This run uses the IHP SG13G2 PDK with a modified .lib file. The gates' delay, capacitance and power values were changed, so the results differ from those of the original IHP SG13G2. The other PDK files (.lef, .gds, wire RC) are unchanged.

`src/rtl/hazard_forward_unit.sv`:
```
// Hazard and forwarding unit: load-use stall/bubble, branch flush, EX operand forwarding.
// Ports: ID sources/use bits, EX/MEM dst+ctl, pcsrc, clr_cnt -> stall/bubble/flush_*, fwd_a/b, event counters.
module hazard_forward_unit #(
    parameter int REG_W = 5,
    parameter int CNT_W = 16
) (
    input  logic             clk,
    input  logic             rst,
    input  logic [REG_W-1:0] id_rs,
    input  logic [REG_W-1:0] id_rt,
    input  logic             id_use_rs,
    input  logic             id_use_rt,
    input  logic [REG_W-1:0] ex_dst,
    input  logic             ex_regwrite,
    input  logic             ex_memread,
    input  logic [REG_W-1:0] mem_dst,
    input  logic             mem_regwrite,
    input  logic             pcsrc,
    input  logic             clr_cnt,
    output logic             stall,
    output logic             bubble,
    output logic             flush_ifid,
    output logic             flush_idex,
    output logic             flush_exmem,
    output logic [1:0]       fwd_a,
    output logic [1:0]       fwd_b,
    output logic [CNT_W-1:0] stall_cnt,
    output logic [CNT_W-1:0] flush_cnt
);

    localparam logic [1:0] FWD_RF  = 2'd0;
    localparam logic [1:0] FWD_MEM = 2'd1;
    localparam logic [1:0] FWD_WB  = 2'd2;

    logic             rs_ex, rt_ex, rs_mem, rt_mem;
    logic             lu;
    logic [1:0]       sel_a, sel_b;
    logic [1:0]       fwd_a_d, fwd_a_q;
    logic [1:0]       fwd_b_d, fwd_b_q;
    logic [CNT_W-1:0] stall_cnt_d, stall_cnt_q;
    logic [CNT_W-1:0] flush_cnt_d, flush_cnt_q;

    // $0 is hardwired, so it never produces a hazard or a forward.
    function automatic logic hit(
        input logic             use_i,
        input logic             wr_i,
        input logic [REG_W-1:0] src_i,
        input logic [REG_W-1:0] dst_i
    );
        return use_i && wr_i && (src_i == dst_i) && (src_i != '0);
    endfunction

    assign rs_ex  = hit(id_use_rs, ex_regwrite, id_rs, ex_dst);
    assign rt_ex  = hit(id_use_rt, ex_regwrite, id_rt, ex_dst);
    assign rs_mem = hit(id_use_rs, mem_regwrite, id_rs, mem_dst);
    assign rt_mem = hit(id_use_rt, mem_regwrite, id_rt, mem_dst);

    assign lu = ex_memread && (rs_ex || rt_ex);

    // Redirect wins over load-use; all hazard controls are quiet in reset.
    assign stall       = rst && lu && !pcsrc;
    assign bubble      = stall;
    assign flush_ifid  = rst && pcsrc;
    assign flush_idex  = rst && pcsrc;
    assign flush_exmem = rst && pcsrc;

    // A non-load in EX reaches MEM next cycle; the younger producer wins.
    always_comb begin
        sel_a = FWD_RF;
        if (rs_ex && !ex_memread) sel_a = FWD_MEM;
        else if (rs_mem)          sel_a = FWD_WB;
        sel_b = FWD_RF;
        if (rt_ex && !ex_memread) sel_b = FWD_MEM;
        else if (rt_mem)          sel_b = FWD_WB;
    end

    // A bubble or flushed slot enters EX and must not forward.
    always_comb begin
        fwd_a_d = sel_a;
        fwd_b_d = sel_b;
        if (pcsrc || lu) begin
            fwd_a_d = FWD_RF;
            fwd_b_d = FWD_RF;
        end
    end

    always_comb begin
        stall_cnt_d = stall_cnt_q;
        flush_cnt_d = flush_cnt_q;
        if (clr_cnt) begin
            stall_cnt_d = '0;
            flush_cnt_d = '0;
        end else begin
            if (stall && (stall_cnt_q != '1)) stall_cnt_d = stall_cnt_q + 1'b1;
            if (pcsrc && (flush_cnt_q != '1)) flush_cnt_d = flush_cnt_q + 1'b1;
        end
    end

    always_ff @(posedge clk or negedge rst) begin
        if (!rst) begin
            fwd_a_q     <= FWD_RF;
            fwd_b_q     <= FWD_RF;
            stall_cnt_q <= '0;
            flush_cnt_q <= '0;
        end else begin
            fwd_a_q     <= fwd_a_d;
            fwd_b_q     <= fwd_b_d;
            stall_cnt_q <= stall_cnt_d;
            flush_cnt_q <= flush_cnt_d;
        end
    end

    assign fwd_a     = fwd_a_q;
    assign fwd_b     = fwd_b_q;
    assign stall_cnt = stall_cnt_q;
    assign flush_cnt = flush_cnt_q;

endmodule

```
`config.mk`:
```
export PLATFORM = ihp-sg13g2
export DESIGN_NAME = hazard_forward_unit
export DESIGN_NICKNAME = d
export VERILOG_FILES = /design/src/rtl/hazard_forward_unit.sv
export SDC_FILE = /design/constraint.sdc
export NUM_CORES = 1
export LEC_CHECK = 0
export ABC_AREA = 1
export ABC_CLOCK_PERIOD_IN_PS = 2400
export BUFFER_PORTS_ARGS = -buffer_cell sg13g2_buf_4
export CAP_MARGIN = 15
export CORE_MARGIN = 20
export CORE_UTILIZATION = 28
export CTS_CLUSTER_SIZE = 6
export DETAILED_ROUTE_END_ITERATION = 7
export LIB_FILES = /design/modified/sg13g2_stdcell_typ_1p20V_25C.lib
export PLACE_DENSITY_LB_ADDON = 0.12
export SLEW_MARGIN = 10
export SYNTH_ARGS = -nofsm -noshare
export SYNTH_HDL_FRONTEND = slang
export SYNTH_SLANG_ARGS = --single-unit
```
`constraint.sdc`:
```
create_clock -name clk -period 2.4 [get_ports clk]
set_clock_uncertainty 0.2 [all_clocks]
set_input_delay 0.48 -clock clk [delete_from_list [all_inputs] [get_ports clk]]
set_output_delay 0.48 -clock clk [all_outputs]
set_load 0.1 [all_outputs]
```
`ihp-sg13g2_excerpts/config.mk`:
```
# Excerpt of ihp-sg13g2/config.mk
# A value set with ?= is a default, which the design's own settings replace.
export DONT_USE_CELLS += \
sg13g2_lgcp_1 \
sg13g2_sighold \
sg13g2_slgcp_1 \
sg13g2_dfrbp_2
export CORE_MARGIN ?= 17.5
export PLACE_DENSITY ?= 0.65
export MIN_ROUTING_LAYER    ?= Metal2
export MAX_ROUTING_LAYER    ?= Metal5
```
`ihp-sg13g2_excerpts/tech.lef`:
```
# Excerpt of ihp-sg13g2/lef/sg13g2_tech.lef
LAYER Metal1
  TYPE ROUTING ;
  DIRECTION HORIZONTAL ;
  PITCH 0.42 ;
  WIDTH 0.16 ;
END Metal1
LAYER Metal2
  TYPE ROUTING ;
  DIRECTION VERTICAL ;
  PITCH 0.48 ;
  WIDTH 0.20 ;
END Metal2
LAYER Metal3
  TYPE ROUTING ;
  DIRECTION HORIZONTAL ;
  PITCH 0.42 ;
  WIDTH 0.20 ;
END Metal3
LAYER Metal4
  TYPE ROUTING ;
  DIRECTION VERTICAL ;
  PITCH 0.48 ;
  WIDTH 0.20 ;
END Metal4
LAYER Metal5
  TYPE ROUTING ;
  DIRECTION HORIZONTAL ;
  PITCH 0.42 ;
  WIDTH 0.20 ;
END Metal5
# Excerpt of ihp-sg13g2/lef/sg13g2_stdcell.lef
SITE CoreSite
  CLASS CORE ;
  SIZE 0.48 BY 3.78 ;
END CoreSite
```
`ihp-sg13g2_excerpts/setRC.tcl`:
```
# Excerpt of ihp-sg13g2/setRC.tcl
# Resistance in kohm and capacitance in pF, per um of wire. Final timing uses extracted values instead.
set_layer_rc -layer Metal2 -resistance 2.53519E-03 -capacitance 1.69121E-04
set_layer_rc -layer Metal3 -resistance 1.54329E-03 -capacitance 1.82832E-04
set_layer_rc -layer Metal4 -resistance 6.31424E-04 -capacitance 1.66454E-04
set_layer_rc -layer Metal5 -resistance 6.84051E-04 -capacitance 8.57431E-05
set_wire_rc -signal -resistance 2.07259E-03 -capacitance 1.73072E-04
set_wire_rc -clock -resistance 2.48603E-03 -capacitance 1.44812E-04
```
`ihp-sg13g2_excerpts/modified/cells.lib`:
```
/* modified .lib: these are not the original PDK's values */
/* An excerpt, not the whole library; the values are the modified ones that the flow read. Cells:
   for some kinds of gate, the type with the most total area after synthesis of the first run. It
   also covers part of the worst setup path after layout of the first run. Delay tables are given
   for some arcs of that path, cut to the rows and columns near its slews and loads. Of an arc's
   conditions, only those that set its delay on the path are kept. The other tables are samples, cut
   to their first index points. Everything else is left out. */
/* /design/modified/sg13g2_stdcell_typ_1p20V_25C.lib (modified) */
library (sg13g2_stdcell_typ_1p20V_25C) {
  delay_model : table_lookup;
  capacitive_load_unit (1,pf);
  leakage_power_unit : "1pW";
  time_unit : "1ns";
  voltage_unit : "1V";
  input_threshold_pct_fall : 50;
  input_threshold_pct_rise : 50;
  nom_voltage : 1.2;
  output_threshold_pct_fall : 50;
  output_threshold_pct_rise : 50;
  slew_lower_threshold_pct_fall : 20;
  slew_lower_threshold_pct_rise : 20;
  slew_upper_threshold_pct_fall : 80;
  slew_upper_threshold_pct_rise : 80;
  power_lut_template (POWER_7x7ds1) {
    variable_1 : input_transition_time;
    variable_2 : total_output_net_capacitance;
  }
  lu_table_template (TIMING_DELAY_7x7ds1) {
    variable_1 : input_net_transition;
    variable_2 : total_output_net_capacitance;
  }
  power_lut_template (passive_POWER_7x1ds1) {
    variable_1 : input_transition_time;
  }
  cell (sg13g2_a21oi_1) {
    area : 9.072;
    cell_leakage_power : 77.8444;
    pin (Y) {
      direction : "output";
      function : "!((A1*A2)+B1)";
      timing () {
        related_pin : "B1";
        timing_sense : negative_unate;
        timing_type : combinational;
        when : "(A1 * !A2)";
        cell_fall (TIMING_DELAY_7x7ds1) {
          index_1 ("0.0186, 0.0966, 0.174, 0.3294");
          index_2 ("0.001, 0.0234");
          values ( \
            "0.0218159, 0.072866", \
            "0.0431675, 0.118113", \
            "0.0545296, 0.151919", \
            "0.0691523, 0.202621" \
          );
        }
      }
    }
    pin (A1) {
      direction : "input";
      capacitance : 0.00274267;
      rise_capacitance : 0.00271719;
      fall_capacitance : 0.00276815;
    }
    pin (A2) {
      direction : "input";
      capacitance : 0.00277504;
      rise_capacitance : 0.0028172;
      fall_capacitance : 0.00273288;
    }
    pin (B1) {
      direction : "input";
      capacitance : 0.00261924;
      rise_capacitance : 0.00268341;
      fall_capacitance : 0.00255509;
    }
  }
  cell (sg13g2_and2_1) {
    area : 9.072;
    cell_leakage_power : 77.0616;
    pin (X) {
      direction : "output";
      function : "(A*B)";
      timing () {
        related_pin : "A";
        timing_sense : positive_unate;
        timing_type : combinational;
        cell_rise (TIMING_DELAY_7x7ds1) {
          index_1 ("0.0186, 0.0966, 0.174");
          index_2 ("0.001, 0.0234");
          values ( \
            "0.051712, 0.105364", \
            "0.07682, 0.131231", \
            "0.0932966, 0.148352" \
          );
        }
      }
    }
    pin (A) {
      direction : "input";
      capacitance : 0.00256799;
      rise_capacitance : 0.00256981;
      fall_capacitance : 0.00256615;
    }
    pin (B) {
      direction : "input";
      capacitance : 0.00256148;
      rise_capacitance : 0.00261539;
      fall_capacitance : 0.00250757;
    }
  }
  cell (sg13g2_buf_1) {
    area : 7.2576;
    cell_leakage_power : 39.7141;
    pin (X) {
      direction : "output";
      function : "A";
    }
    pin (A) {
      direction : "input";
      capacitance : 0.00230866;
      rise_capacitance : 0.00233858;
      fall_capacitance : 0.00227873;
    }
  }
  cell (sg13g2_buf_4) {
    area : 14.5152;
    pin (X) {
      direction : "output";
      function : "A";
      timing () {
        related_pin : "A";
        timing_sense : positive_unate;
        timing_type : combinational;
        cell_rise (TIMING_DELAY_7x7ds1) {
          index_1 ("0.0186, 0.0966, 0.174");
          index_2 ("0.001, 0.0936, 0.156, 0.2592");
          values ( \
            "0.0829094, 0.171372, 0.222878, 0.306912", \
            "0.131698, 0.221544, 0.272782, 0.356995", \
            "0.166221, 0.258961, 0.310001, 0.393902" \
          );
        }
      }
    }
    pin (A) {
      direction : "input";
      capacitance : 0.00377619;
      rise_capacitance : 0.00393638;
      fall_capacitance : 0.00361601;
    }
  }
  cell (sg13g2_dfrbpq_1) {
    area : 48.9888;
    cell_leakage_power : 245.048;
    pin (Q) {
      direction : "output";
      function : "IQ";
      timing () {
        related_pin : "CLK";
        timing_sense : non_unate;
        timing_type : rising_edge;
        cell_rise (TIMING_DELAY_7x7ds1) {
          index_1 ("0.0186, 0.0966");
          index_2 ("0.001, 0.0234, 0.039");
          values ( \
            "0.153186, 0.217125, 0.259575", \
            "0.190005, 0.254508, 0.297071" \
          );
        }
      }
    }
    pin (CLK) {
      direction : "input";
      capacitance : 0.00243732;
      rise_capacitance : 0.00261303;
      fall_capacitance : 0.00223232;
      internal_power () {
        rise_power (passive_POWER_7x1ds1) {
          index_1 ("0.0186, 0.0966");
          values ( \
            "0.0102735, 0.00991427" \
          );
        }
      }
    }
    pin (D) {
      direction : "input";
      capacitance : 0.00124927;
      rise_capacitance : 0.00124039;
      fall_capacitance : 0.00125815;
    }
    pin (RESET_B) {
      direction : "input";
      capacitance : 0.00447626;
      rise_capacitance : 0.004485;
      fall_capacitance : 0.00446897;
    }
    ff (IQ,IQN) {
      clear : "RESET_B'";
      clocked_on : "CLK";
      next_state : "D";
    }
  }
  cell (sg13g2_inv_1) {
    area : 5.4432;
    cell_leakage_power : 32.7617;
    pin (Y) {
      direction : "output";
      function : "!(A)";
    }
    pin (A) {
      direction : "input";
      capacitance : 0.00375636;
      rise_capacitance : 0.00382415;
      fall_capacitance : 0.00368858;
    }
  }
  cell (sg13g2_inv_2) {
    area : 7.2576;
    pin (Y) {
      direction : "output";
      function : "!(A)";
      timing () {
        related_pin : "A";
        timing_sense : negative_unate;
        timing_type : combinational;
        cell_rise (TIMING_DELAY_7x7ds1) {
          index_1 ("0.0966, 0.174");
          index_2 ("0.001, 0.0468, 0.078");
          values ( \
            "0.03501, 0.131785, 0.178565", \
            "0.0429796, 0.166509, 0.218903" \
          );
        }
      }
    }
    pin (A) {
      direction : "input";
      capacitance : 0.00743409;
      rise_capacitance : 0.00756708;
      fall_capacitance : 0.00730109;
    }
  }
  cell (sg13g2_nand2_1) {
    area : 7.2576;
    pin (Y) {
      direction : "output";
      function : "!(A*B)";
      timing () {
        related_pin : "A";
        timing_sense : negative_unate;
        timing_type : combinational;
        cell_fall (TIMING_DELAY_7x7ds1) {
          index_1 ("0.0966, 0.174");
          index_2 ("0.001, 0.0234");
          values ( \
            "0.0502846, 0.157319", \
            "0.0624841, 0.191138" \
          );
        }
      }
    }
    pin (A) {
      direction : "input";
      capacitance : 0.00334768;
      rise_capacitance : 0.00339606;
      fall_capacitance : 0.0032993;
    }
    pin (B) {
      direction : "input";
      capacitance : 0.00345462;
      rise_capacitance : 0.00359139;
      fall_capacitance : 0.00331783;
    }
  }
  cell (sg13g2_nand3_1) {
    area : 9.072;
    cell_leakage_power : 32.2584;
    pin (Y) {
      direction : "output";
      function : "!(A*B*C)";
    }
    pin (A) {
      direction : "input";
      capacitance : 0.00334053;
      rise_capacitance : 0.00338226;
      fall_capacitance : 0.00329881;
    }
    pin (B) {
      direction : "input";
      capacitance : 0.00349101;
      rise_capacitance : 0.0036133;
      fall_capacitance : 0.00336872;
    }
    pin (C) {
      direction : "input";
      capacitance : 0.00345584;
      rise_capacitance : 0.00359629;
      fall_capacitance : 0.00331538;
    }
  }
  cell (sg13g2_nand4_1) {
    area : 10.8864;
    pin (Y) {
      direction : "output";
      function : "!(A*B*C*D)";
      timing () {
        related_pin : "A";
        timing_sense : negative_unate;
        timing_type : combinational;
        cell_fall (TIMING_DELAY_7x7ds1) {
          index_1 ("0.0966, 0.174");
          index_2 ("0.001, 0.0234, 0.039");
          values ( \
            "0.0791196, 0.256026, 0.372842", \
            "0.0966178, 0.287608, 0.405159" \
          );
        }
      }
    }
    pin (A) {
      direction : "input";
      capacitance : 0.00333039;
      rise_capacitance : 0.00336687;
      fall_capacitance : 0.00329391;
    }
    pin (B) {
      direction : "input";
      capacitance : 0.00349199;
      rise_capacitance : 0.0036041;
      fall_capacitance : 0.00337988;
    }
    pin (C) {
      direction : "input";
      capacitance : 0.00351372;
      rise_capacitance : 0.00364057;
      fall_capacitance : 0.00338688;
    }
    pin (D) {
      direction : "input";
      capacitance : 0.00347923;
      rise_capacitance : 0.00362067;
      fall_capacitance : 0.00333781;
    }
  }
  cell (sg13g2_nor2_1) {
    area : 7.2576;
    cell_leakage_power : 52.2418;
    pin (Y) {
      direction : "output";
      function : "!(A+B)";
      internal_power () {
        related_pin : "B";
        rise_power (POWER_7x7ds1) {
          index_1 ("0.0186, 0.0966, 0.174");
          index_2 ("0.001, 0.0234");
          values ( \
            "0.00223291, 0.00265055", \
            "0.00214952, 0.00239736", \
            "0.00230356, 0.00237525" \
          );
        }
      }
    }
    pin (A) {
      direction : "input";
      capacitance : 0.00325353;
      rise_capacitance : 0.00322303;
      fall_capacitance : 0.00328402;
    }
    pin (B) {
      direction : "input";
      capacitance : 0.00312339;
      rise_capacitance : 0.00320226;
      fall_capacitance : 0.00304451;
    }
  }
  cell (sg13g2_nor3_1) {
    area : 9.072;
    pin (Y) {
      direction : "output";
      function : "!(A+B+C)";
      timing () {
        related_pin : "C";
        timing_sense : negative_unate;
        timing_type : combinational;
        cell_rise (TIMING_DELAY_7x7ds1) {
          index_1 ("0.0186, 0.0966");
          index_2 ("0.001, 0.0234, 0.039");
          values ( \
            "0.0428766, 0.199604, 0.306163", \
            "0.0623438, 0.22255, 0.329527" \
          );
        }
      }
    }
    pin (A) {
      direction : "input";
      capacitance : 0.00322175;
      rise_capacitance : 0.00317804;
      fall_capacitance : 0.00326545;
    }
    pin (B) {
      direction : "input";
      capacitance : 0.00323382;
      rise_capacitance : 0.00322354;
      fall_capacitance : 0.00324411;
    }
    pin (C) {
      direction : "input";
      capacitance : 0.00310167;
      rise_capacitance : 0.00318451;
      fall_capacitance : 0.00301883;
    }
  }
  cell (sg13g2_o21ai_1) {
    area : 9.072;
    cell_leakage_power : 67.1192;
    pin (Y) {
      direction : "output";
      function : "!((A1+A2)*B1)";
      timing () {
        related_pin : "A1";
        timing_sense : negative_unate;
        timing_type : combinational;
        cell_rise (TIMING_DELAY_7x7ds1) {
          index_1 ("0.0186, 0.0966, 0.174");
          index_2 ("0.001, 0.0234");
          values ( \
            "0.0842203, 0.28177", \
            "0.120139, 0.3226", \
            "0.143494, 0.357544" \
          );
        }
      }
    }
    pin (A1) {
      direction : "input";
      capacitance : 0.00337155;
      rise_capacitance : 0.00346418;
      fall_capacitance : 0.00327892;
    }
    pin (A2) {
      direction : "input";
      capacitance : 0.0033406;
      rise_capacitance : 0.00352754;
      fall_capacitance : 0.00315366;
    }
    pin (B1) {
      direction : "input";
      capacitance : 0.00320963;
      rise_capacitance : 0.00329962;
      fall_capacitance : 0.00311964;
    }
  }
  cell (sg13g2_xnor2_1) {
    area : 14.5152;
    cell_leakage_power : 101.279;
    pin (Y) {
      direction : "output";
      function : "!(A^B)";
      timing () {
        related_pin : "A";
        timing_sense : non_unate;
        timing_type : combinational;
        cell_rise (TIMING_DELAY_7x7ds1) {
          index_1 ("0.0186, 0.0966, 0.174");
          index_2 ("0.001, 0.0234, 0.039");
          values ( \
            "0.0440608, 0.150996, 0.223841", \
            "0.0663696, 0.177052, 0.250192", \
            "0.0802282, 0.199557, 0.273329" \
          );
        }
      }
      internal_power () {
        related_pin : "B";
        rise_power (POWER_7x7ds1) {
          index_1 ("0.0186, 0.0966, 0.174");
          index_2 ("0.001, 0.0234, 0.039");
          values ( \
            "0.00867058, 0.00863454, 0.00843783", \
            "0.00830304, 0.00847488, 0.00843312", \
            "0.00830912, 0.00849008, 0.00843014" \
          );
        }
      }
    }
    pin (A) {
      direction : "input";
      capacitance : 0.0062964;
      rise_capacitance : 0.00633358;
      fall_capacitance : 0.00625923;
    }
    pin (B) {
      direction : "input";
      capacitance : 0.00569891;
      rise_capacitance : 0.00572276;
      fall_capacitance : 0.00567505;
    }
  }
}
```
# results with the modified .lib
### Word-level counts from Yosys, hierarchy flattened

Index checks and enable logic that the tools add are counted.

| storage, ports and cells | value |
|---|---|
| output and inout port bits | 41 |
| flip-flop bits (word level) | 36 |
| logic and storage cells | 50 |

| operators by class | value |
|---|---|
| equal/unequal tests | 6 |
| add/subtract/negate cells | 2 |
| reductions and logical operators | 28 |
| mux-type cells | 10 |

Operators with widths:

| cell | count |
|---|---|
| $mux 16 | 4 |
| $add 16x1->16 const B | 2 |
| $ne 16x16->1 const B | 2 |
| $eq 5x5->1 | 4 |
| $logic_and 1x1->1 | 20 |
| $mux 2 | 6 |
| $reduce_bool 5->1 | 2 |
| $reduce_bool 2->1 | 2 |
| $logic_not 1->1 | 2 |
| $logic_or 1x1->1 | 2 |

### Logic depth before layout (Yosys ltp)

Gate-level depths: netlist of the first run.

| depth | value |
|---|---|
| depth in word-level cells | 10 |
| mapped depth | 13 |
| mapped depth without buffers | 12 |

### Least setup slack after synthesis of the first run

OpenSTA, ideal clock, no wires.

| timing path | value |
|---|---|
| path kind | input to output |
| from | input port ex_dst[3] |
| to | output port stall |
| data required time | 1.720 ns |
| path buffers | 1 |
| arrival | 1.991 ns |
| stages | 9 |
| slack | -0.271 ns |
| path through | inv_1 > nand2_1 > nand4_1 > nor4_1 > a21oi_1 > nor2_1 > nand2_1 > inv_1 > buf_1 |

| between the ends | value |
|---|---|
| longest elaborated chain between the ends | 7 |

Ends and longest elaborated chain:

| what | line | RTL |
|---|---|---|
| start: declaration | 13 | `input logic [REG_W-1:0] ex_dst,` |
| $eq 5x5->1 | 50 | `return use_i && wr_i && (src_i == dst_i) && (src_i != '0);` |
| $logic_and 1x1->1 (2 in series) | 50 |  |
| $logic_or 1x1->1 (*) | 58 | `assign lu = ex_memread && (rs_ex \|\| rt_ex);` |
| $logic_and 1x1->1 (*) | 58 |  |
| $logic_and 1x1->1 (*) (2 in series) | 61 | `assign stall = rst && lu && !pcsrc;` |
| end: declaration | 20 | `output logic stall,` |

Mark *: on every way between the ends. The rest lies on a longest branch, timed or not.

### Worst setup path after layout of the first run

| timing path | value |
|---|---|
| from | input port id_rs[2] |
| to | output port stall |

| between the ends | value |
|---|---|
| longest elaborated chain between the ends | 7 |

Ends and longest elaborated chain:

| what | line | RTL |
|---|---|---|
| start: declaration | 9 | `input logic [REG_W-1:0] id_rs,` |
| $eq 5x5->1 | 50 |  |
| $logic_and 1x1->1 | 50 |  |
| $logic_and 1x1->1 (*) | 50 |  |
| $logic_or 1x1->1 (*) | 58 |  |
| $logic_and 1x1->1 (*) | 58 |  |
| $logic_and 1x1->1 (*) (2 in series) | 61 |  |

Marked as above.

### The excerpt's cells in the synthesized netlist of the first run

Instances and area:

| cell | count | area (um^2) |
|---|---|---|
| dfrbpq_1 | 36 | 1,763.6 |
| nor2_1 | 65 | 471.7 |
| nor3_1 | 43 | 390.1 |
| xnor2_1 | 14 | 203.2 |
| inv_1 | 33 | 179.6 |
| a21oi_1 | 11 | 99.8 |
| nand3_1 | 11 | 99.8 |
| nand2_1 | 13 | 94.3 |
| o21ai_1 | 7 | 63.5 |
| nand4_1 | 5 | 54.4 |
| buf_1 | 7 | 50.8 |
| and2_1 | 4 | 36.3 |
| buf_4 | 2 | 29.0 |
| types not in the excerpt (13) | 59 | 696.7 |
| all cells | 310 | 4,233.0 |

### Slew, load and delay along the final worst setup path of the first run

Extracted parasitics: loads include the wires, and delays are computed at the effective capacitance, not at the whole load.

| launch | value |
|---|---|
| path kind | input to output |
| arrival at the input port | 0.4800 ns |

Arc by arc:

| cell | timing arc | transitions | wire delay to the input (ns) | input transition (ns) | fanout | load (pF) | arc delay (ns) | output arrival (ns) |
|---|---|---|---|---|---|---|---|---|
| buf_4 | A->X | rise->rise | 0.0000 | 0.0001 | 4 | 0.0185 | 0.0879 | 0.5680 |
| nor2_1 | A->Y | rise->fall | 0.0002 | 0.0398 | 1 | 0.0034 | 0.0299 | 0.5981 |
| a21oi_1 | A2->Y | fall->rise | 0.0000 | 0.0197 | 2 | 0.0113 | 0.1136 | 0.7117 |
| nand4_1 | A->Y | rise->fall | 0.0002 | 0.1134 | 1 | 0.0048 | 0.1131 | 0.8249 |
| nor3_1 | C->Y | fall->rise | 0.0000 | 0.0950 | 2 | 0.0100 | 0.1263 | 0.9513 |
| a21oi_1 | B1->Y | rise->fall | 0.0001 | 0.1278 | 2 | 0.0099 | 0.0810 | 1.0325 |
| nor2_1 | B->Y | fall->rise | 0.0001 | 0.0904 | 3 | 0.0152 | 0.1152 | 1.1478 |
| nand2_1 | A->Y | rise->fall | 0.0001 | 0.1141 | 2 | 0.0147 | 0.1212 | 1.2691 |
| inv_2 | A->Y | fall->rise | 0.0002 | 0.1015 | 4 | 0.0228 | 0.0822 | 1.3516 |
| buf_4 | A->X | rise->rise | 0.0004 | 0.0691 | 1 | 0.1022 | 0.2100 | 1.5620 |

| end of the path | value |
|---|---|
| arrival | 1.5633 ns |
| data required time | 1.7200 ns |
| slack | 0.1567 ns |

# results with the modified .lib
==> results of run 1 <==
## tightest hold or removal path: stages (launching register included)
cell and delay (ns):
dfrbpq_1 0.19, nor2_1 0.05, nor3_1 0.03
## power breakdown
part	internal [µW]	total (µW)	switching, µW
Clock	187	330	143
Sequential	774	792	17.7
Combinational	90.5	248	158
Total	1050	1370	318
## per-layer routing
metal	vias up	share of wire, %	track usage [%]
Metal1	1217	-	-
Metal2	989	51	12.2
Metal3	12	48	9.38
Metal4	0	0.54	0
Metal5	-	0	0
## logic make-up (layout without fill, tap and decap cells)
group           after synthesis  after routing  share of synthesized area, %
xor+xnor                     23             23                          7.89
simple gates                188            188                          39.3
compound gates               19             19                          4.20
buf+inv                      44            135                          6.90
flops                        36             36                          41.7
## placed cells by master, fill, tap and decap left out, types with 4 or more instances in the layout
cell type	netlist	final
nand4_1	5	5
nor4_1	4	4
nand2_1	13	13
dfrbpq_1	36	36
buf_1	7	19
xor2_1	9	9
a21oi_1	11	11
nand3_1	11	11
nand2b_1	5	5
nor2b_1	21	21
inv_1	33	32
buf_2	1	5
and2_1	4	4
nor3_1	43	43
xnor2_1	14	14
buf_4	2	78
nor3_2	8	8
nor2_1	65	64
o21ai_1	7	7
## state kept, by name (all words and copies together), names as in the netlist
signal     count
flush_cnt     16
fwd_a          2
fwd_b          2
stall_cnt     16
## area by class of cell
| class | instances | area (µm²) | area share, % |
|---|---|---|---|
| timing repair buffer | 89 | 1150 | 21.1 |
| sequential | 36 | 1760 | 32.4 |
| inverter | 33 | 181 | 3.33 |
| clock buffer | 13 | 167 | 3.07 |
| multi-input combinational | 230 | 2180 | 40.1 |
## path summary, 6_finish.rpt
path,end,depth (start not counted),start,slack (ns)
setup / recovery,stall,10,id_rs[2],0.16
hold / removal,flush_cnt[14]$_DFFE_PN0P_,2,flush_cnt[15]$_DFFE_PN0P_,0.1
setup reg to reg,stall_cnt[10]$_DFFE_PN0P_,13,stall_cnt[0]$_DFFE_PN0P_,0.32
hold reg to reg,flush_cnt[14]$_DFFE_PN0P_,2,flush_cnt[15]$_DFFE_PN0P_,0.1
max in group asynchronous,flush_cnt[13]$_DFFE_PN0P_,3,rst,1.11
min in group asynchronous,stall_cnt[11]$_DFFE_PN0P_,1,rst,0.24
## stage by stage
step / setup WS [ns] / cell area (µm²) / setup TNS [ns] / hold WS, ns
after floorplan: 0.0408 / 4240 / 0 / 0.323
after global placement: 0.196 / 5270 / 0 / 0.0838
after detailed placement: 0.134 / 5270 / 0 / 0.0920
after CTS: 0.128 / 5440 / 0 / 0.101
after global routing: -0.0320 / 5440 / -0.0618 / 0.117
final: 0.157 / 5440 / 0 / 0.0980
==> results.cfg, run 1 <==
[final_layout]
utilization_pct = 37.9
nFillCells = 932
drive_gt1_share_pct = 24.7
finalNonFillerCells = 401
antenna_cells = 0
layout.nets = 428
syn_to_final_growth_pct = 28.5

[synthesis]
yosys-top-cells-count = nor2_1, nor3_1, dfrbpq_1, inv_1, nor2b_1
synth_cell_type_count = 26
synth_top_area_cell = dfrbpq_1
synth_cells = 310
synth_area_um2 = 4230
yosysWarnings = 1
synth.most_common_cell = nor2_1
synth_area_leaders = dfrbpq_1, nor2_1, nor3_1, xnor2_1, nor2b_1
yosysSeqAreaShare_pct = 41.7
synth_seq_cells = 36
synth-main-ff-cell = dfrbpq_1
syn_nets = 339
synth_area_per_cell_um2 = 13.7
yosysTopAreaCellShare_pct = 41.7

[cts]
cts.path.max_buffers = 2
cts_setup_buffers = 0
root_buffer = buf_4
ctsResizeCount = 0
cts.sinks = 36
path_clk_slew_ns = 0.05
clk_latency_ns = 0.27
ctsHoldBuffers = 0
htree_levels = 3
cts_tree = done
cts-buffers-inserted = 9

[timing]
rsz0062_at_grt = yes
clock.fmax_mhz = 446
period_share_pct = 93.5
finalMaxSlewViolations = 0
hold_violations = 0
tightest_slew_ns = 0.266
period_minus_slack_ns = 2.24
setup_viol = 0
fanout_violations = 0
maxSlewHeadroom_pct = 89.4

[global_route]
grt_pass1_wl_mm = 15.8
track_usage_pct = 5.32
grt_max_degree = 9
grt_pass1_vias = 2455
gr-total-overflow = 0
antenna_found_initial = 0

[critical_path]
arrival_ns = 1.56
critPathCaptureType = primary output
worst-path-buf-inv = 3
slowest_stage = buf_4
slowest_delay_ns = 0.21
path_class = in2out
cp_top_family = simple AND/OR/NAND/NOR gates
path_max_fanout = 4
path_cells = buf_4 > nor2_1 > a21oi_1 > nand4_1 > nor3_1 > a21oi_1 > nor2_1 > nand2_1 > inv_2 > buf_4
worstPathRequired_ns = 1.72
start_kind = input port

[route]
post_drt_wl_per_cell_um = 24.7
vias = 2218
wl_metal4_um = 54
drtAntennaViolNets = 0
drt-total-wl_mm = 9.91
post-route-drc-count = 0
vias_per_cell = 5.53
wl_metal3_mm = 4.80
wl_metal2_mm = 5.06
first_iter_violations = 104
dr.pass1.iters = 6

[placed_design]
gp_congestion = 0.538
io_buffers = 69
hpwl_mm = 7.96
dp.cells = 388

[die]
fp.dieH_um = 163
num_io_pins = 70
rows = 31
die_area_um2 = 26600
coreArea_um2 = 14300
start_util_pct = 29.5
die_x_um = 163
nWellTaps = 0

[status]
status = completed

[flow_run]
cap_violations = 0

[power_and_ir_drop]
irDropWorstVdd_mv = 3.20
cellPowerDensity_nw_per_um2 = 252
power.total_uw = 1370
power_leakage_uw = 0.391

[min_path]
hold_path.class = reg2reg
No activity file was read; power rests on OpenSTA's default activity.
==> run 2: changes to the inputs <==
--- a/config.mk
+++ b/config.mk
@@ -9,8 +9,8 @@
 export ABC_CLOCK_PERIOD_IN_PS = 2400
 export BUFFER_PORTS_ARGS = -buffer_cell sg13g2_buf_4
 export CAP_MARGIN = 15
-export CORE_MARGIN = 20
 export CORE_UTILIZATION = 28
+export CTS_BUF_LIST = sg13g2_buf_4
 export CTS_CLUSTER_SIZE = 6
 export DETAILED_ROUTE_END_ITERATION = 7
 export LIB_FILES = /design/modified/sg13g2_stdcell_typ_1p20V_25C.lib
# results with the modified .lib
==> results.cfg, run 2 (synthesis gave the netlist of run 1 again) <==
[route]
post-route-drc-count = 0
vias = 2201
first_iter_violations = 91
vias_per_cell = 5.54
post_drt_wl_per_cell_um = 23.7
drtAntennaViolNets = 0
drt-total-wl_mm = 9.42
dr.pass1.iters = 4

[cts]
cts_setup_buffers = 0
ctsHoldBuffers = 0
cts.path.max_buffers = 2
cts.sinks = 36
clk_latency_ns = 0.28
cts-buffers-inserted = 9
root_buffer = buf_4
ctsResizeCount = 0
htree_levels = 3
path_clk_slew_ns = 0.05
cts_tree = done

[final_layout]
antenna_cells = 0
utilization_pct = 36.6
layout.nets = 424
layout_common_cells = buf_4, nor2_1, nor3_1
drive_gt1_share_pct = 24.2
syn_to_final_growth_pct = 27.9
layout_commonest_cell = buf_4

[critical_path]
timing.rr.start = stall_cnt[0]$_DFFE_PN0P_
worstPathRequired_ns = 1.72
path_cells = buf_4 > inv_1 > nand2_1 > nand4_1 > nor4_1 > a21oi_1 > nor2_1 > nand2_1 > inv_2 > buf_4
path_class = in2out
slowest_delay_ns = 0.20
reg2reg_depth = 13
slowest_stage = buf_4
worst-path-buf-inv = 4
start_kind = input port
cp_top_family = simple AND/OR/NAND/NOR gates
timing.rr.end = stall_cnt[12]$_DFFE_PN0P_
critPathCaptureType = primary output
path_max_fanout = 4
r2r_slack_ns = 0.29
arrival_ns = 1.53

[timing]
period_share_pct = 92.0
fanout_violations = 0
period_minus_slack_ns = 2.21
clock.fmax_mhz = 453
hold_violations = 0
setup_viol = 0
tightest_slew_ns = 0.276
maxSlewHeadroom_pct = 89.0
finalMaxSlewViolations = 0
fin_setup_tns_ns = 0
rsz0062_at_grt = no

[power_and_ir_drop]
cellPowerDensity_nw_per_um2 = 248
irDropWorstVdd_mv = 3.36
power.total_uw = 1340
power_leakage_uw = 0.407

[global_route]
grt_max_degree = 9
grt_pass1_vias = 2373
antenna_found_initial = 0
track_usage_pct = 5.44
gr-total-overflow = 0
grt_pass1_wl_mm = 15.1

[die]
die_x_um = 158
fp.dieH_um = 158
start_util_pct = 28.6
coreArea_um2 = 14800
die_area_um2 = 24900
rows = 32
nWellTaps = 0
num_io_pins = 70

[placed_design]
gp_congestion = 0.534
hpwl_mm = 7.54
io_buffers = 69

[flow_run]
cap_violations = 0

[status]
status = completed

[min_path]
holdPathEnd = flush_cnt[14]$_DFFE_PN0P_
worstHoldStart = flush_cnt[15]$_DFFE_PN0P_
whs_path_depth = 2
hold_path.class = reg2reg
[run 2: cell type report]
type | count | area [µm²]
clock inverter | 4 | 21.8
timing repair buffer | 85 | 1140
inverter | 33 | 181
clock buffer | 9 | 131
multi-input combinational | 230 | 2180
fill | 1005 | 9390
sequential | 36 | 1760
[run 2: report_power, final]
part,total (µW),internal [µW],switching (µW)
logic,248,90.5,157
clock network,302,157,145
registers,791,774,17.2
total,1340,1020,319
[run 2: worst reg2reg max path, stage delays in order, from the launching register on]
cell      delay, ns
dfrbpq_1       0.25
nand2_2        0.10
nor3_2         0.09
nand3_1        0.16
nor3_2         0.14
nand3_1        0.21
nor3_2         0.15
nand3_1        0.14
nor3_2         0.11
buf_1          0.25
nor2b_2        0.08
nor2b_1        0.05
nor2_1         0.03
nor2b_1        0.04
[run 2: layer usage]
metal	wire (µm)	vias up	GRT usage, %	share of wire, %
Metal5	0	-	0	0
Metal4	123	0	0.0736	1.3
Metal1	-	1215	-	-
Metal3	4590	33	9.27	49
Metal2	4710	953	12.8	50
[run 2: how the worst max path moves through the flow]
stage               cells past startpoint                         to  slack [ns]                     start
finish                                 10                     bubble        0.19                 ex_dst[3]
global route                           13  stall_cnt[12]$_DFFE_PN0P_       0.005  stall_cnt[0]$_DFFE_PN0P_
CTS                                    10                     bubble        0.19                  id_rs[2]
detailed placement                     10                     bubble        0.19                  id_rs[2]
global placement                       10                      stall        0.23                 ex_dst[3]
floorplan                               9                      stall        0.04                 ex_dst[3]
[run 2: through the flow]
step                      worst slack (ns)  cells  hold WS [ns]  cell area (µm²)
after detailed placement             0.194    384        0.0885             5260
after CTS                            0.186    397         0.102             5410
after floorplan                     0.0408    310         0.323             4240
after global placement               0.230    384        0.0882             5260
after global routing               0.00510    397         0.116             5410
final                                0.191    397        0.0998             5410
==> run 3: changes to the inputs <==
--- a/config.mk
+++ b/config.mk
@@ -9,7 +9,7 @@
 export ABC_CLOCK_PERIOD_IN_PS = 2400
 export BUFFER_PORTS_ARGS = -buffer_cell sg13g2_buf_4
 export CAP_MARGIN = 15
-export CORE_UTILIZATION = 28
+export CORE_UTILIZATION = 40
 export CTS_BUF_LIST = sg13g2_buf_4
 export CTS_CLUSTER_SIZE = 6
 export DETAILED_ROUTE_END_ITERATION = 7
@@ -19,3 +19,4 @@
 export SYNTH_ARGS = -nofsm -noshare
 export SYNTH_HDL_FRONTEND = slang
 export SYNTH_SLANG_ARGS = --single-unit
+export TNS_END_PERCENT = 20
# results with the modified .lib
==> results.cfg, run 3 (synthesis gave the netlist of run 1 again) <==
[power_and_ir_drop]
power_leakage_uw = 0.205
irDropWorstVdd_mv = 1.88
power.total_uw = 1340
pwr-share-comb_pct = 18.5
intPower_uw = 1020
netSwitchingPower_uw = 316
cellPowerDensity_nw_per_um2 = 248
swShare_pct = 23.6
clkPwrFrac_pct = 22.4
seqPwrFrac_pct = 59.2

[global_route]
grt_pass1_wl_mm = 14.8
antenna_found_initial = 0
grt_max_degree = 9
grt_pass1_vias = 2344
gr-total-overflow = 0
track_usage_pct = 6.79

[final_layout]
layout_commonest_cell = buf_4
layout.nets = 424
antenna_cells = 0
multi_input_area_um2 = 2180
syn_to_final_growth_pct = 27.4
utilization_pct = 53.7
nFillCells = 601
drive_gt1_share_pct = 23.7
regArea_um2 = 1760
layout_common_cells = buf_4, nor2_1, nor3_1

[timing]
maxSlewHeadroom_pct = 89.6
period_minus_slack_ns = 2.20
tightest_slew_ns = 0.261
hold_violations = 0
clock.fmax_mhz = 455
hold-worst-slack_ns = 0.106
period_share_pct = 91.6
finalMaxSlewViolations = 0
fanout_violations = 0
setup_viol = 0
rsz0062_at_grt = no

[cts]
cts_setup_buffers = 0
root_buffer = buf_4
ctsHoldBuffers = 0
ctsResizeCount = 0
htree_levels = 3
cts-buffers-inserted = 9
cts.sinks = 36
cts_tree = done
clk_latency_ns = 0.27
path_clk_slew_ns = 0.05
cts.path.max_buffers = 2

[route]
wl_metal2_mm = 4.50
first_iter_violations = 139
dr.pass1.iters = 4
drt-total-wl_mm = 8.98
vias = 2207
drtAntennaViolNets = 0
wl_metal4_um = 197
vias_per_cell = 5.56
post_drt_wl_per_cell_um = 22.6
wl_metal3_mm = 4.29
post-route-drc-count = 0

[critical_path]
worstPathRequired_ns = 1.72
path_cells = buf_4 > inv_1 > nand2_1 > nand4_1 > nor4_1 > a21oi_1 > nor2_1 > nand2_1 > inv_2 > buf_4
worst-path-buf-inv = 4
arrival_ns = 1.52
r2r_slack_ns = 0.28
start_kind = input port
path_class = in2out
cp_top_family = simple AND/OR/NAND/NOR gates
slowest_delay_ns = 0.21
path_max_fanout = 4
critPathCaptureType = primary output
slowest_stage = buf_4

[die]
rows = 26
num_io_pins = 70
fp.dieH_um = 138
nWellTaps = 0
die_area_um2 = 19000
start_util_pct = 42.1
coreArea_um2 = 10000
die_x_um = 138

[min_path]
hold_path.class = reg2reg

[placed_design]
io_buffers = 69
hpwl_mm = 7.34
gp_congestion = 0.577

[status]
status = completed

[flow_run]
cap_violations = 0
[run 3: area by class of cell]
cell class,instances,area share [%]
clock buffers,9,2.42
clock inverters,4,0.404
inverters,33,3.36
multi-input cells,230,40.4
flip-flops and latches,36,32.7
repair buffers,85,20.8
[run 3: routing by layer]
layer | global-route usage [%] | up-vias | share of wire (%)
Metal1 | - | 1206 | -
Metal2 | 16.6 | 966 | 50
Metal3 | 11.2 | 35 | 48
Metal4 | 0 | 0 | 2.2
Metal5 | 0 | - | 0
[run 3: power groups by stage]
stage                     Clock [µW]  Combinational [µW]  Sequential [µW]
final                            299                 247              791
after global routing             336                 263              793
after CTS                        308                 249              791
after detailed placement           0                 249              802
after global placement             0                 247              801
after floorplan                    0                77.0              877
[run 3: through the flow]
step	cells	area (µm²)	setup slack (ns)	setup TNS [ns]
2_1_floorplan	310	4240	-0.125	-0.249
3_3_place_gp	384	5240	0.220	0
3_5_place_dp	384	5240	0.201	0
4_1_cts	397	5390	0.196	0
5_1_grt	397	5390	0.0143	0
6_report	397	5390	0.203	0
[run 3: worst register-to-register path: stages, from the launching register on]
cell and delay, ns:
dfrbpq_1 0.25, nand2_2 0.09, nor3_2 0.09, nand3_1 0.17, nor3_2 0.15, nand3_1 0.18
nor3_2 0.16, nand3_1 0.15, nor3_2 0.13, buf_1 0.23, nor2b_2 0.08, nor2b_1 0.05
nor2_1 0.03, nor2b_1 0.04
[run 3: worst paths after layout]
| path | from | endpoint | depth (start not counted) |
|---|---|---|---|
| setup reg to reg | stall_cnt[0]$_DFFE_PN0P_ | stall_cnt[12]$_DFFE_PN0P_ | 13 |
| max in group asynchronous | rst | stall_cnt[0]$_DFFE_PN0P_ | 3 |
| hold reg to reg | flush_cnt[15]$_DFFE_PN0P_ | flush_cnt[14]$_DFFE_PN0P_ | 2 |
| hold / removal | flush_cnt[15]$_DFFE_PN0P_ | flush_cnt[14]$_DFFE_PN0P_ | 2 |
| setup / recovery | ex_dst[3] | stall | 10 |
| min in group asynchronous | rst | flush_cnt[14]$_DFFE_PN0P_ | 1 |
